==> src/rtl/sorter_pkg.sv <==
// sorter_pkg: shared state encoding, default sizes and index-width helper for the bubble sorter
package sorter_pkg;
  typedef enum logic [1:0] {LOAD, SORT, OUT} state_e;
  localparam int N_DEF = 4;
  localparam int W_DEF = 8;
  function automatic int idx_w(input int n);
    return $clog2(n);
  endfunction
endpackage

==> src/rtl/sort_reg_bank.sv <==
// sort_reg_bank: N x W storage with an indexed load port and an adjacent-pair swap port
module sort_reg_bank import sorter_pkg::*; #(
  parameter int N = N_DEF,
  parameter int W = W_DEF
) (
  input  logic                   clk,
  input  logic                   reset,
  input  logic                   we_i,
  input  logic [idx_w(N)-1:0]    widx_i,
  input  logic [W-1:0]           wdata_i,
  input  logic                   swap_i,
  input  logic [idx_w(N)-1:0]    sidx_i,
  output logic [N*W-1:0]         data_o
);
  logic [W-1:0] mem_q [N];
  logic [W-1:0] mem_d [N];
  always_comb begin
    mem_d = mem_q;
    if (swap_i) begin
      mem_d[sidx_i]        = mem_q[sidx_i + 1'b1];
      mem_d[sidx_i + 1'b1] = mem_q[sidx_i];
    end
    if (we_i) mem_d[widx_i] = wdata_i;
  end
  always_ff @(posedge clk)
    if (reset) mem_q <= '{default: '0};
    else       mem_q <= mem_d;
  always_comb
    for (int k = 0; k < N; k++) data_o[k*W +: W] = mem_q[k];
endmodule

==> src/rtl/sort_controller.sv <==
// sort_controller: load/sort/output sequencer for an in-place bubble sorter
// SORT_DESCEND_EN selects descending order (largest first); default is ascending.
module sort_controller import sorter_pkg::*; #(
  parameter int N = N_DEF,
  parameter int W = W_DEF
) (
  input  logic         clk,
  input  logic         reset,
  input  logic         in_valid,
  input  logic [W-1:0] in_data,
  output logic         in_ready,
  output logic         out_valid,
  output logic [W-1:0] out_data,
  input  logic         out_ready,
  output logic         sorting,
  output logic         done
);
  localparam int IW = idx_w(N);
  state_e state_q, state_d;
  logic [IW-1:0] idx_q, idx_d, pass_q, pass_d, idx1;
  logic swp_q, swp_d, done_q, done_d, we, sw, hit;
  logic [W-1:0] od_q, od_d, a, b, e0;
  logic [N*W-1:0] ent;
  sort_reg_bank #(.N(N), .W(W)) u_bank (
    .clk(clk), .reset(reset),
    .we_i(we), .widx_i(idx_q), .wdata_i(in_data),
    .swap_i(sw), .sidx_i(idx_q),
    .data_o(ent)
  );
  assign idx1 = idx_q + 1'b1;
  assign a    = ent[W*int'(idx_q) +: W];
  assign b    = ent[W*int'(idx1) +: W];
  assign e0   = ent[W-1:0];
`ifdef SORT_DESCEND_EN
  assign hit = a < b;
`else
  assign hit = a > b;
`endif
  always_comb begin
    state_d = state_q;
    idx_d   = idx_q;
    pass_d  = pass_q;
    swp_d   = swp_q;
    od_d    = od_q;
    done_d  = 1'b0;
    we      = 1'b0;
    sw      = 1'b0;
    unique case (state_q)
      LOAD: if (in_valid) begin
        we    = 1'b1;
        idx_d = (idx_q == IW'(N-1)) ? '0 : idx1;
        if (idx_q == IW'(N-1)) begin
          state_d = SORT;
          pass_d  = '0;
          swp_d   = 1'b0;
        end
      end
      SORT: begin
        sw    = hit;
        swp_d = swp_q | hit;
        idx_d = idx1;
        if (idx_q == IW'(N-2)) begin
          idx_d = '0;
          // the swap made in this cycle counts toward early exit; for N=2 it also rewrites entry 0
          if (!(swp_q || hit) || pass_q == IW'(N-2)) begin
            state_d = OUT;
            od_d    = (hit && idx_q == '0) ? b : e0;
          end else begin
            pass_d = pass_q + 1'b1;
            swp_d  = 1'b0;
          end
        end
      end
      OUT: if (out_ready) begin
        idx_d = (idx_q == IW'(N-1)) ? '0 : idx1;
        od_d  = (idx_q == IW'(N-1)) ? '0 : b;
        if (idx_q == IW'(N-1)) begin
          state_d = LOAD;
          done_d  = 1'b1;
        end
      end
      default: state_d = LOAD;
    endcase
  end
  always_ff @(posedge clk)
    if (reset) begin
      state_q <= LOAD;
      idx_q   <= '0;
      pass_q  <= '0;
      swp_q   <= 1'b0;
      od_q    <= '0;
      done_q  <= 1'b0;
    end else begin
      state_q <= state_d;
      idx_q   <= idx_d;
      pass_q  <= pass_d;
      swp_q   <= swp_d;
      od_q    <= od_d;
      done_q  <= done_d;
    end
  assign in_ready  = state_q == LOAD;
  assign out_valid = state_q == OUT;
  assign sorting   = state_q == SORT;
  assign out_data  = od_q;
  assign done      = done_q;
endmodule
==> config.mk <==
export PLATFORM = asap7
export DESIGN_NAME = sort_controller
export DESIGN_NICKNAME = d
export VERILOG_FILES = /design/src/rtl/sorter_pkg.sv /design/src/rtl/sort_reg_bank.sv /design/src/rtl/sort_controller.sv
export SDC_FILE = /design/constraint.sdc
export NUM_CORES = 1
export LEC_CHECK = 0
export ABC_AREA = 1
export BUFFER_PORTS_ARGS = -buffer_cell BUFx2_ASAP7_75t_R
export CORE_ASPECT_RATIO = 0.6
export CORE_MARGIN = 1
export CORE_UTILIZATION = 52
export CORNER = TC
export CTS_BUF_LIST = BUFx2_ASAP7_75t_R
export DETAILED_ROUTE_END_ITERATION = 8
export PLACE_DENSITY = 0.74
export SLEW_MARGIN = 20
export SYNTH_ARGS = -nofsm -noshare
export SYNTH_HDL_FRONTEND = slang
export SYNTH_SLANG_ARGS = --single-unit
==> constraint.sdc <==
# times in ps, capacitances in fF
create_clock -name clk -period 370 [get_ports clk]
set_input_delay 74 -clock clk [delete_from_list [all_inputs] [get_ports clk]]
set_output_delay 74 -clock clk [all_outputs]
set_load 2 [all_outputs]
# Word-level counts from Yosys, hierarchy flattened
# Cells that the tools add are included.
[classes]
n_eq_ne = 12
shift = 2
bitwise = 5
n_lt_le_gt_ge = 5
n_mux = 46
n_reduce_logical = 17
addsub = 2
[ops]
columns = ["op", "count"]
rows = [
  ["$bwmux 32", 3],
  ["$mux 8", 11],
  ["$mux 32", 2],
  ["$shiftx 32x6->8", 2],
  ["$bmux 8 s2", 2],
  ["$demux 8 s2", 2],
  ["$mux 2", 13],
  ["$pmux 8 s2", 1],
  ["$pmux 2 s3", 2],
  ["$ne 2x1->1 const B", 5],
  ["$eq 2x2->1 const B", 4],
  ["$gt 8x8->1", 1],
  ["$mux 1", 8],
  ["$ge 3x3->1 const B", 2],
  ["$lt 3x1->1 const B", 2],
  ["$not 2->3", 2],
  ["$reduce_and 3->1", 2],
  ["$reduce_and 6->1", 1],
  ["$reduce_and 5->1", 1],
  ["$add 2x1->2 const B", 2],
  ["$logic_not 2->1", 2],
  ["$ne 2x2->1 const B", 2],
  ["$pmux 2 s2", 1],
  ["$reduce_and 4->1", 1],
  ["other kinds (10)", 15],
]
[totals]
output_inout_bits = 12
in_bits = 12
regBits = 48
word_cells = 99

# Logic depth before layout (Yosys ltp)
# Gate-level depths: netlist of the first run.
[depth]
depth_word = 10
depth_mapped = 18
depth_no_buf = 16

# By module
# A second synthesis of the first run with hierarchy kept.
[hier_totals]
cells_unflattened = 674
area_unflattened_um2 = 77.041
[by_module_without_submodules]
columns = ["mod", "cells_per_inst", "n_inst", "seq_area_each_um2", "area_each_um2"]
rows = [
  ["sort_controller", 379, 1, 4.666, 41.830],
  ["sort_reg_bank", 295, 1, 9.331, 35.211],
]

# Worst setup path before layout of the first run
# Ideal clock, no wire load.
[synth_path]
path_type = "register to register"
startpoint = "register idx_q[0]"
endpoint = "register od_q[0] (netlist: out_data[0])"
arrival_time_ps = 395.2
synth_period_minus_slack_ps = 415.8
path_buffers = 1
path_stages_with_launch = 18
setup_time_ps = 20.6
t_required_ps = 349.4
path_slack_ps = -45.8
cell_sequence = "DFFHQNx1 > BUFx12f > INVx11 > NAND2x2 > NOR2x2 > NOR2x1 > NAND2x2 > XOR2x2 > NOR2x2 > NAND2x2 > INVx3 > NAND2x2 > INVx2 > OAI21x1 > AOI21x1 > OAI21x1 > NOR2x1 > NOR2x1"
[synth_via]
elab_chain_len = 8
elab_cells_between_ends = 20
classes_between = "add/sub: 1; order compare: 1; eq/ne: 4; shift: 2; mux: 6; reduce/logical: 6"
[synth_lines]
columns = ["element", "line", "rtl"]
rows = [
  ["start, declared", "sort_controller.sv:20", "logic [IW-1:0] idx_q, idx_d, pass_q, pass_d, idx1;"],
  ["start signal, assigned", "sort_controller.sv:95", "idx_q <= idx_d;"],
  ["$add 2x1->2", "sort_controller.sv:30", "assign idx1 = idx_q + 1'b1;"],
  ["$shiftx 32x6->8", "sort_controller.sv:32", "assign b = ent[W*int'(idx1) +: W];"],
  ["$gt 8x8->1", "sort_controller.sv:37", "assign hit = a > b;"],
  ["$logic_and 1x1->1 / $logic_or 1x1->1 (equally long branches)", "sort_controller.sv:67, sort_controller.sv:65", ""],
  ["$mux 8 / $logic_not 1->1 (equally long branches)", "sort_controller.sv:67, sort_controller.sv:65", ""],
  ["$mux 8 / $logic_or 1x1->1 (equally long branches)", "sort_controller.sv:65", "if (!(swp_q || hit) || pass_q == IW'(N-2)) begin"],
  ["$mux 8 / $ne 2x1->1 (equally long branches)", "n/a", ""],
  ["$pmux 8 s2 / $reduce_and 4->1 (equally long branches)", "n/a", ""],
  ["end signal, assigned", "sort_controller.sv:91", "od_q <= '0;"],
  ["end signal, assigned", "sort_controller.sv:98", "od_q <= od_d;"],
  ["end, declared", "sort_controller.sv:22", "logic [W-1:0] od_q, od_d, a, b, e0;"],
]
# Parallel ways exist; a longest one is shown, timed or not. The select of a mux whose other input is x is not followed.
# A chain may end at the register's enable or synchronous reset.

# Worst setup path after layout of the first run
[layout_path]
startpoint = "register idx_q[0]"
endpoint = "register u_bank.mem_q (netlist bit u_bank.data_o[8])"
[layout_via]
elab_chain_len = 10
elab_cells_between_ends = 28
classes_between = "add/sub: 1; order compare: 5; shift: 2; mux: 16; bitwise: 2; reduce/logical: 2"
[layout_lines]
columns = ["element", "line", "rtl"]
rows = [
  ["parallel branches: the longest is 9 deep, another holds $gt 8x8->1", "n/a", ""],
  ["$mux 32 *", "sort_reg_bank.sv:23", "if (we_i) mem_d[widx_i] = wdata_i;"],
  ["end signal, assigned", "sort_reg_bank.sv:27", "else mem_q <= mem_d;"],
  ["end, declared", "sort_reg_bank.sv:15", "logic [W-1:0] mem_q [N];"],
]
# Every way passes the cells marked *. The select of a mux whose other input is x is not followed.

==> results of run 1 <==
[routing by layer]
metal / GRT usage [%] / vias to the layer above / part of all wire, %
M7: 0 / - / 0
M6: 0.619 / 0 / 0.60
M5: 1.67 / 6 / 2.1
M4: 3.71 / 66 / 16
M3: 23.2 / 564 / 45
M2: 29.8 / 3233 / 35
M1: - / 2267 / -
[power groups by stage]
| stage | sequential (mW) | combinational [mW] | clock (mW) |
|---|---|---|---|
| after floorplan | 0.182 | 0.218 | 0 |
| after global placement | 0.181 | 0.288 | 0 |
| after detailed placement | 0.182 | 0.291 | 0 |
| after CTS | 0.175 | 0.310 | 0.0727 |
| after global routing | 0.176 | 0.331 | 0.0767 |
| final | 0.176 | 0.319 | 0.0731 |
[flip-flops by register name (all words and copies together), names as in the netlist]
| signal | flops |
|---|---|
| done | 1 |
| idx_q | 2 |
| out_data | 8 |
| pass_q | 2 |
| state_q | 2 |
| swp_q | 1 |
| u_bank.data_o | 32 |
[cell usage in the layout (no fill, tap or decap), types with 2 or more instances in the layout]
cell and count:
BUFx3 95, NOR2x1 88, INVx1 76, OA21x2 76, OAI21x1 47, DFFHQNx1 47
NOR2x2 39, AO21x1 38, NAND2x1 30, BUFx2 30, AO221x1 24, BUFx6f 24
AOI21x1 18, AND2x2 13, NAND2x2 12, NOR3x1 9, OR3x1 8, OAI22x1 7
AND3x1 7, AO22x1 6, AOI22x1 5, XOR2x2 5, INVx2 5, NAND3x1 4
NOR3x2 3, BUFx12f 3, XOR2x1 2, INVx3 2
[per-stage QoR]
stage          instances  setup WS (ps)  power [mW]  setup TNS [ps]  instance area, µm²
2_1_floorplan        608          -44.4       0.400           -1498                69.4
3_3_place_gp         769          -50.6       0.469           -2072                79.4
3_5_place_dp         769          -57.3       0.473           -2346                79.4
4_1_cts              794          -59.4       0.558           -2438                83.6
5_1_grt              795          -78.2       0.584           -3203                84.4
6_report             795          -67.0       0.568           -2699                84.4
[synth_stat cells]
cell / count
OA21x2: 76
BUFx12f: 5
AND4x1: 1
AOI21x1: 18
AO21x1: 38
NAND2x1: 32
BUFx4f: 1
INVx2: 2
INVx11: 1
NOR3x1: 12
OAI21x1: 47
NOR2x1: 114
BUFx2: 16
BUFx6f: 2
AO22x1: 6
INVx3: 1
AOI22x1: 5
OR3x1: 8
XOR2x2: 5
DFFHQNx1: 48
XNOR2x2: 1
OA211x2: 1
NOR2x2: 12
BUFx3: 8
AO221x1: 24
INVx1: 78
OAI22x1: 7
NAND3x1: 4
XOR2x1: 2
AND3x1: 7
XNOR2x1: 1
NAND2x2: 10
INVx6: 1
AND2x2: 14
[cells by family after synthesis]
logic type	share of synthesized area, %
compound gates	36.0
flops	20.3
simple gates	30.7
buf+inv	10.9
xor+xnor	2.16
[cell type report]
| type | instances | area [µm²] | area share (%) |
|---|---|---|---|
| multi-input cells | 446 | 49.7 | 58.9 |
| flip-flops and latches | 48 | 14.0 | 16.6 |
| inverters | 83 | 3.95 | 4.68 |
| clock buffers | 7 | 0.510 | 0.604 |
| repair buffers | 145 | 14.3 | 16.9 |
| repair inverters | 1 | 0.0583 | 0.0691 |
| clock inverters | 1 | 0.0583 | 0.0691 |
| well taps | 64 | 1.87 | 2.21 |
[worst max-delay path, stage by stage (launching register included)]
cell      delay, ps
DFFHQNx2         78
BUFx12f          28
INVx11           11
BUFx12f          19
NOR2x2           18
NAND2x1          22
NAND2x1          14
NOR2x1           18
NOR2x1           20
AOI21x1          19
NAND2x1          14
NOR2x1           17
NAND2x2          16
NAND2x2          25
NOR2x2           28
BUFx6f           36
OA21x2           28
AOI21x1          11
[timing repair]
action,4_1_cts,5_1_grt
setup endpoints to repair,45,45
gates cloned,6,0
pin swaps,19,39
setup buffers,11,2
resized for setup,43,15
[worst max-delay path by stage]
| stage | slack (ps) | startpoint | cells after the start | endpoint |
|---|---|---|---|---|
| final | -67 | idx_q[0]$_SDFFE_PP0P_ | 17 | u_bank.data_o[8]$_SDFF_PP0_ |
| after CTS | -59 | idx_q[0]$_SDFFE_PP0P_ | 19 | out_data[0]$_SDFFE_PP0P_ |
| after detailed placement | -57 | idx_q[0]$_SDFFE_PP0P_ | 18 | out_data[3]$_SDFFE_PP0P_ |
| after global placement | -51 | idx_q[0]$_SDFFE_PP0P_ | 18 | out_data[7]$_SDFFE_PP0P_ |
| after global routing | -78 | idx_q[0]$_SDFFE_PP0P_ | 18 | out_data[3]$_SDFFE_PP0P_ |
| after floorplan | -44 | idx_q[0]$_SDFFE_PP0P_ | 17 | out_data[0]$_SDFFE_PP0P_ |
==> metrics.yaml, run 1 <==
violations: "negative setup slack"
drc: 0
worstPathRequired_ps: 423
tightest_slew_ps: 157
whs_ps: 31.1
pwr_density_cell_nw_per_um2: 6720
syn_inst: 608
start_util_pct: 54.0
synth_area_um2: 69.0
power.clock.fraction_pct: 12.9
max_slew_margin_pct: 51.1
ios: 24
drive_gt1_share_pct: 42.8
r2r-end: "u_bank.data_o[8]$_SDFF_PP0_"
hold_violations: 0
root_buffer: "BUFx2"
crit_type: "reg -> reg"
die_h_um: 10.9
wirelength_m2_um: 644
synth_area_leaders: "DFFHQNx1 (20%), NOR2x1 (14%), OA21x2 (11%)"
diodes: 0
syn_avg_cell_area_um2: 0.113
ys_ff_latch: 48
fin_crit_ps: 437
row_count: 32
p_comb_share_pct: 56.2
drt-vias-per-instance: 7.72
areaGrowthSynthToFinish_pct: 22.4
port_buffers: 23
p_seq_share_pct: 30.9
maxCapViolCount: 0
critPathArrivalTime_ps: 490
path_max_fanout: 7
cts_tree: "done"
overflow: 0
endpoint_kind: "register"
fin_skew_ps: 8.04
h-tree-depth: 2
syn-num-nets: 620
dieWidth_um: 16.9
cts_made_buffers: 5
rsz0062_at_grt: "yes"
startpoint_type: "register"
timing.rr.start: "idx_q[0]$_SDFFE_PP0P_"
hold_path.class: "in -> reg"
coreArea_um2: 128
hold_buffers: 0
max_freq_mhz: 2290
vdd_drop_max_uv: 2390
drv_slew: 0
wire_per_inst_um: 2.29
ys_warn_count: 1
switching_share_pct: 42.1
track_usage_pct: 12.1
min_path_cells: 2
internal_power_uw: 329
clock_path_buffers: 2
setup_viol: 45
drt_pass1_iterations: 6
wl_um: 1820
wl_m3_um: 826
fin_ws_ps: -67.0
clock_latency_ps: 62
synth.distinct_cells: 34
reg2reg_slack_ps: -67
cts.reportedPaths.clkPinSlew_ps: 47
leakagePower_nw: 88.3
post-route-util_pct: 66.1
p_sw_uw: 239
drt_iter0_markers: 174
outcome: "finished, violations left"
yosysSeqAreaShare_pct: 20.3
grt_first_pass_wirelength_um: 2850
die-area_um2: 184
holdCritStartpoint: "reset"
grt_pass1_vias: 5563
clock-sinks: 48
ant_nets: 0
nets: 742
yosysTopAreaCellShare_pct: 20.3
place_hpwl_um: 1340
n_fill_cell: 639
rr_worst_depth: 17
place.gp.congestion: 0.638
fin_crit_sh_pct: 118
synth_top_area_cell: "DFFHQNx1"
vias: 6136
m4_length_um: 300
grt_max_degree: 42
min_to: "state_q[0]$_SDFFE_PP0P_"
No activity file was read; power rests on OpenSTA's default activity.
==> run 2, diff against run 1 <==
--- a/config.mk
+++ b/config.mk
@@ -17,4 +17,6 @@
 export SLEW_MARGIN = 20
 export SYNTH_ARGS = -nofsm -noshare
 export SYNTH_HDL_FRONTEND = slang
+export SYNTH_HIERARCHICAL = 1
+export SYNTH_MINIMUM_KEEP_SIZE = 0
 export SYNTH_SLANG_ARGS = --single-unit
==> run 2 against run 1 <==
Effect of this change:
- first-iteration DRC count fell by 63%
- hold slack better by 0.70 ps
- routed wire length down 2.1%
- sequential share of layout area is 1.4 points lower
- register-to-register slack barely moved
- flip-flop and latch count stayed put
- synthesized area increased by 12%
- the flow still finishes with violations (negative setup slack)
- final cell count rose by 10%
- die area increased by 9.9%
==> metrics.yaml, run 2 <==
violations: "negative setup slack"
wire_per_inst_um: 2.04  # -11%
ys_warn_count: 33  # +32
synth_area_leaders: "DFFHQNx1 (18%), NAND2x1 (12%), AOI21x1 (11%)"
wl_um: 1780  # -2.1%
start_util_pct: 53.6  # -0.37 points
grt_first_pass_wirelength_um: 2810  # -1.3%
worstPathRequired_ps: 412  # -11 ps
h-tree-depth: 2  # unchanged
nets: 820  # +11%
syn_avg_cell_area_um2: 0.114  # +0.75%
dp.cells: 847  # +10%
synthFlopType: "DFFHQNx1"
areaGrowthSynthToFinish_pct: 19.4
synth_area_um2: 77.0  # +12%
drt-vias-per-instance: 7.16  # -7.2%
maxCapViolCount: 0  # unchanged
dieWidth_um: 17.7  # +5.0%
die-area_um2: 202  # +9.9%
instances_no_fill: 876  # +10%
drt_pass1_iterations: 4  # -2
place_hpwl_um: 1440  # +7.3%
ys_ff_latch: 48  # unchanged
drv_slew: 0  # unchanged
crit_type: "reg -> reg"
layout_commonest_cell: "BUFx3"
drt_iter0_markers: 65  # -63%
fin_skew_ps: 9.68  # +1.64 ps
port_buffers: 23  # unchanged
rr_worst_depth: 16  # -1
critPathSlowestCell: "DFFHQNx2"
hold_violations: 0  # unchanged
ys_async_sr_fraction_pct: 0  # unchanged
diodes: 0  # unchanged
grt_pass1_vias: 5744  # +3.3%
clock-sinks: 48  # unchanged
tightest_slew_ps: 180  # +22.9 ps
row_count: 34  # +6.3%
yosysTopAreaCellShare_pct: 18.2  # -2.1 points
syn-num-nets: 686  # +11%
yosysSeqAreaShare_pct: 18.2  # -2.1 points
overflow: 0  # unchanged
die_h_um: 11.4  # +4.6%
root_buffer: "BUFx2"
startpoint_type: "register"
drc: 0  # unchanged
max_slew_margin_pct: 43.9  # -7.2 points
vias: 6275  # +2.3%
multi_input_area_um2: 55.3  # +11%
pwr_density_cell_nw_per_um2: 10200  # +52%
coreArea_um2: 144  # +12%
min_path_cells: 3  # +1
yosysMostFrequentCell: "NAND2x1"
cp_cell_sequence: "BUFx6f, BUFx12f, NOR2x2, BUFx6f, AOI22x1, NAND2x2, XNOR2x2, NOR2x2, NAND2x2, OAI21x1, AND3x4, INVx6, BUFx6f, NOR2x2, AOI21x1, AOI21x1"
track_usage_pct: 10.6  # -1.5 points
layout_common_cells: "BUFx3 (105), NAND2x1 (102), INVx1 (87), AOI21x1 (73), NOR2x1 (62)"
max_freq_mhz: 2290  # about the same
synth.distinct_cells: 39  # +15%
outcome: "finished, violations left"
setup_viol: 44  # -2.2%
n_fill_cell: 720  # +13%
slowest_delay_ps: 79  # +2 ps
fin_crit_sh_pct: 118  # about the same
register_area_um2: 14.0  # unchanged
critPathArrivalTime_ps: 479  # -11 ps
hold_path.class: "in -> reg"
ios: 24  # unchanged
post-route-util_pct: 64.0  # -2.1 points
endpoint_kind: "register"
clock_path_buffers: 2  # unchanged
syn_inst: 674  # +11%
cts_tree: "done"
grt_max_degree: 35  # -17%
drive_gt1_share_pct: 36.6  # -6.2 points
clock_latency_ps: 63  # about the same
place.gp.congestion: 0.604  # -5.4%
cts_made_buffers: 5  # unchanged
ant_nets: 0  # unchanged
path_max_fanout: 7  # unchanged
leakagePower_nw: 97.7  # +11%
vdd_drop_max_uv: 3390  # +42%
place_ws_ps: -69.1  # -11.8 ps
largest_register_ffs: 32  # unchanged
cts.reportedPaths.clkPinSlew_ps: 53  # +5 ps
synth_common_cells: "NAND2x1 (110), INVx1 (87), AOI21x1 (73)"
fin_crit_ps: 437  # +0.205 ps
rsz0062_at_grt: "yes"
fin_ws_ps: -67.2  # -0.205 ps
synth_top_area_cell: "DFFHQNx1"
run 2: changes by cell type after synthesis, sizes merged, moves of 14 or more:
cell and delta:
NAND2 +78, AOI21 +55, OA21 -53, NOR2 -41, AO221 -24, AND2 +20, INV +18, NAND3 +18
AO21 -16, AO22 +14
run 2: repair_timing:
item                       in CTS  in global routing
gates cloned                    2                  0
resized for setup              21                 15
setup buffers                   9                 13
hold buffers                    0                  0
pin swaps                      36                 30
setup endpoints to repair      45                 45
run 2: critical path, delay by kind of cell, from the launching register on:
family                    cells  cell delay, ps
AOI/OAI and AO/OA             4              62
xor gates and xnor gates      1              42
buffers and inverters         5             105
DFF                           1              79
and+or+nand+nor               6             122
run 2: final cells by class:
cell class                 instances  share of cell area [%]
multi-input combinational        496                    60.1
timing repair buffer             156                    16.4
tap                               68                    2.15
clock buffer                       5                   0.396
clock inverter                     2                   0.158
inverter                         101                    5.53
sequential                        48                    15.2
run 2: through the flow:
step | power [mW] | TNS (ps) | instance area (µm²) | hold slack, ps
final | 0.938 | -2441 | 92.0 | 31.8
after detailed placement | 0.825 | -2699 | 87.6 | 68.3
after CTS | 0.913 | -2236 | 90.3 | 32.0
after global placement | 0.815 | -2415 | 87.6 | 67.7
after global routing | 0.968 | -3051 | 92.0 | 31.1
after floorplan | 0.700 | -2047 | 77.8 | 68.7
run 2: routing by layer:
layer  wire [µm]  part of all wire (%)  up-vias  track usage (%)
M7             0                     0        -                0
M6             0                     0        0                0
M5            25                   1.4        0             1.46
M4           212                    12       30             2.39
M3           808                    45      386             19.4
M2           736                    41     3426             28.3
M1             -                     -     2433                -
run 2: final timing paths:
check                            from                           end  slack (ps)
min reg2reg  out_data[5]$_SDFFE_PP0P_      out_data[5]$_SDFFE_PP0P_          67
max             idx_q[0]$_SDFFE_PP0P_   u_bank/data_o[7]$_SDFF_PP0_         -67
max reg2reg     idx_q[0]$_SDFFE_PP0P_   u_bank/data_o[7]$_SDFF_PP0_         -67
min                        in_data[7]  u_bank/data_o[31]$_SDFF_PP0_          32
run 2: cell families (layout without fill, tap and decap cells):
group	count (synthesis)	in the layout	share of synthesized area (%)
xor+xnor	13	13	2.74
compound gates	207	207	31.1
flops	48	48	18.2
simple gates	276	276	35.9
buf+inv	130	264	12.0
run 2: report_power, final:
group / switching, mW / total [mW] / internal, mW
Clock: 0.0549 / 0.0711 / 0.0162
Combinational: 0.389 / 0.670 / 0.281
Sequential: 0.0101 / 0.197 / 0.187
==> run 3, diff against run 2 <==
--- a/config.mk
+++ b/config.mk
@@ -5,7 +5,6 @@
 export SDC_FILE = /design/constraint.sdc
 export NUM_CORES = 1
 export LEC_CHECK = 0
-export ABC_AREA = 1
 export BUFFER_PORTS_ARGS = -buffer_cell BUFx2_ASAP7_75t_R
 export CORE_ASPECT_RATIO = 0.6
 export CORE_MARGIN = 1
==> run 3 against run 2 <==
Effect of this change:
- the run still ends with negative setup slack unresolved
- critical path depth shrank 2
- global-route usage grew 1.7 points
- sequential power shrank 7%
- final cell count shrank 9.6%
- flip-flop and latch count is the same
- sequential share of layout area grew 1.2 points
- utilization shrank 0.12 points
- critical endpoint is now u_bank/data_o[6]$_SDFF_PP0_
==> metrics.yaml, run 3 <==
outcome: "finished, violations left"
violations: "negative setup slack"
hold_violations: 0  # unchanged
crit_type: "reg -> reg"
clock-sinks: 48  # unchanged
syn_inst: 604  # -10%
die-area_um2: 188  # -7.2%
path_max_fanout: 21  # +14
cp_cell_sequence: "BUFx6f, INVx6, BUFx4f, AO211x2, AO211x2, AND3x2, AND5x2, AO21x2, NOR2x2, BUFx3, BUFx6f, NAND2x2, OA211x2, OA21x2"
yosysMostFrequentCell: "INVx1"
hold_buffers: 0  # unchanged
worstPathRequired_ps: 420  # +8 ps
vdd_drop_max_uv: 2550  # -25%
coreArea_um2: 134  # -7.0%
yosysSeqAreaShare_pct: 19.8  # +1.7 points
syn-num-nets: 616  # -10%
dieWidth_um: 17.0  # -3.8%
ant_nets: 0  # unchanged
nets: 737  # -10%
h-tree-depth: 2  # unchanged
row_count: 33  # -2.9%
diodes: 0  # unchanged
synth_top_area_cell: "DFFHQNx1"
hold_path.class: "in -> reg"
rsz0062_at_grt: "yes"
ys_async_sr_fraction_pct: 0  # unchanged
clock_path_buffers: 2  # unchanged
drt-vias-per-instance: 8.15  # +14%
drv_slew: 0  # unchanged
cts_tree: "done"
track_usage_pct: 12.3  # +1.7 points
clock_latency_ps: 64  # about the same
drt_iter0_markers: 245  # +280%
dp.cells: 769  # -9.2%
fin_crit_sh_pct: 128  # +10 points
dpl_cell_area_um2: 81.0  # -7.5%
place.gp.congestion: 0.614  # +1.7%
critPathArrivalTime_ps: 524  # +44 ps
cp_top_family: "compound AO/OA/AOI/OAI gates"
yosysTopAreaCellShare_pct: 19.8  # +1.7 points
leakagePower_nw: 96.1  # -1.6%
synth_common_cells: "INVx1 (78), OA211x2 (50), DFFHQNx1 (48)"
root_buffer: "BUFx2"
grt_first_pass_wirelength_um: 2930  # +4.3%
design_area_um2: 85.5  # -7.1%
wl_um: 1930  # +8.2%
startpoint_type: "register"
drive_gt1_share_pct: 47.9  # +11 points
fin_ws_ps: -104  # -36.9 ps
instances_no_fill: 792  # -9.6%
overflow: 0  # unchanged
synth_area_um2: 70.6  # -8.4%
ios: 24  # unchanged
crit_path_start: "idx_q[0]$_SDFFE_PP0P_"
tightest_slew_ps: 105  # -74.5 ps
critPathSlowestCell: "DFFHQNx2"
place_hpwl_um: 1370  # -4.5%
whs_ps: 19.5  # -12.3 ps
drt_pass1_iterations: 4  # unchanged
cp.buffers_inverters: 5  # unchanged
wire_per_inst_um: 2.44  # +20%
drc: 0  # unchanged
start_util_pct: 52.8  # -0.81 points
die_h_um: 11.0  # -3.5%
setup_viol: 44  # unchanged
fin_skew_ps: 7.65  # -2.03 ps
largest_register_ffs: 32  # unchanged
synth.distinct_cells: 44  # +13%
port_buffers: 23  # unchanged
n_fill_cell: 646  # -10%
syn_avg_cell_area_um2: 0.117  # +2.3%
timing.rr.start: "idx_q[0]$_SDFFE_PP0P_"
slowest_delay_ps: 75  # -5 ps
synth_area_leaders: "DFFHQNx1 (20%), OA211x2 (8.3%), AO21x1 (5.6%)"
pwr_density_cell_nw_per_um2: 9150  # -10%
layout_commonest_cell: "BUFx3"
fin_crit_ps: 474  # +36.9 ps
grt_pass1_vias: 5706  # -0.66%
synthFlopType: "DFFHQNx1"
maxCapViolCount: 0  # unchanged
endpoint_kind: "register"
cts_made_buffers: 5  # unchanged
grt_max_degree: 35  # unchanged
layout_common_cells: "BUFx3 (107), INVx1 (78), OA211x2 (50), DFFHQNx1 (46), AO21x1 (43)"
ys_warn_count: 33  # unchanged
ys_ff_latch: 48  # unchanged
max_freq_mhz: 2110  # -7.8%
holdCritStartpoint: "out_ready"
vias: 6455  # +2.9%
max_slew_margin_pct: 67.2  # +23 points
areaGrowthSynthToFinish_pct: 21.0
cts.reportedPaths.clkPinSlew_ps: 53  # about the same
[run 3: cell type report]
class / instances / area (µm²) / area share (%)
Timing Repair Buffer: 156 / 15.6 / 18.3
Multi-Input combinational cell: 433 / 49.4 / 57.8
Clock inverter: 3 / 0.467 / 0.546
Clock buffer: 5 / 0.365 / 0.427
Sequential cell: 48 / 14.0 / 16.4
Inverter: 81 / 3.67 / 4.30
Tap cell: 66 / 1.92 / 2.25
[run 3: kinds of logic (layout without fill, tap and decap cells)]
logic type	Yosys count	in the layout	share of synthesized area [%]
AOI/OAI and AO/OA	227	227	40.3
DFF	48	48	19.8
adders and majority gates	1	1	0.186
xor gates and xnor gates	6	6	1.43
buffers and inverters	124	245	11.9
and+or+nand+nor	198	199	26.3
[run 3: power by group]
| part | total, mW | internal (mW) | switching (mW) | leakage [nW] |
|---|---|---|---|---|
| clock network | 0.0786 | 0.0185 | 0.0601 | 0.637 |
| registers | 0.184 | 0.175 | 0.00878 | 10.7 |
| logic | 0.520 | 0.257 | 0.262 | 84.8 |
| total | 0.782 | 0.451 | 0.331 | 96.1 |
[run 3: metrics by stage]
| step | util, % | setup TNS (ps) | power [mW] | setup slack (ps) |
|---|---|---|---|---|
| 5_1_grt | 63.9 | -4143 | 0.803 | -108 |
| 3_3_place_gp | 60.6 | -3473 | 0.647 | -102 |
| 3_5_place_dp | 60.6 | -3785 | 0.653 | -112 |
| 4_1_cts | 63.1 | -3360 | 0.759 | -92.1 |
| 2_1_floorplan | - | -3164 | 0.562 | -114 |
| 6_report | 63.9 | -3791 | 0.782 | -104 |
[run 3: worst paths after layout]
| path | slack [ps] | end | depth (start not counted) |
|---|---|---|---|
| worst max-delay path | -104 | u_bank/data_o[6]$_SDFF_PP0_ | 14 |
| worst max register to register | -104 | u_bank/data_o[6]$_SDFF_PP0_ | 14 |
| worst min-delay path | 19 | done$_SDFF_PP0_ | 2 |
| worst min register to register | 69 | out_data[5]$_SDFFE_PP0P_ | 3 |
[run 3: timing repair]
action | 4_1_cts | 5_1_grt
endpoints found under the setup margin | 44 | 46
setup buffers | 7 | 2
gates resized for setup | 22 | 13
cloned | 6 | 1
pin swaps | 31 | 21
[run 3: per-layer routing]
metal / part of all wire, % / vias to the layer above / routed length [µm] / global-route usage (%)
M2: 37 / 3443 / 706 / 31.5
M7: 0 / - / 0 / 0
M6: 0 / 0 / 0 / 0
M4: 17 / 31 / 335 / 4.66
M5: 1.4 / 0 / 27 / 1.52
M1: - / 2398 / - / -
M3: 45 / 583 / 860 / 22.4
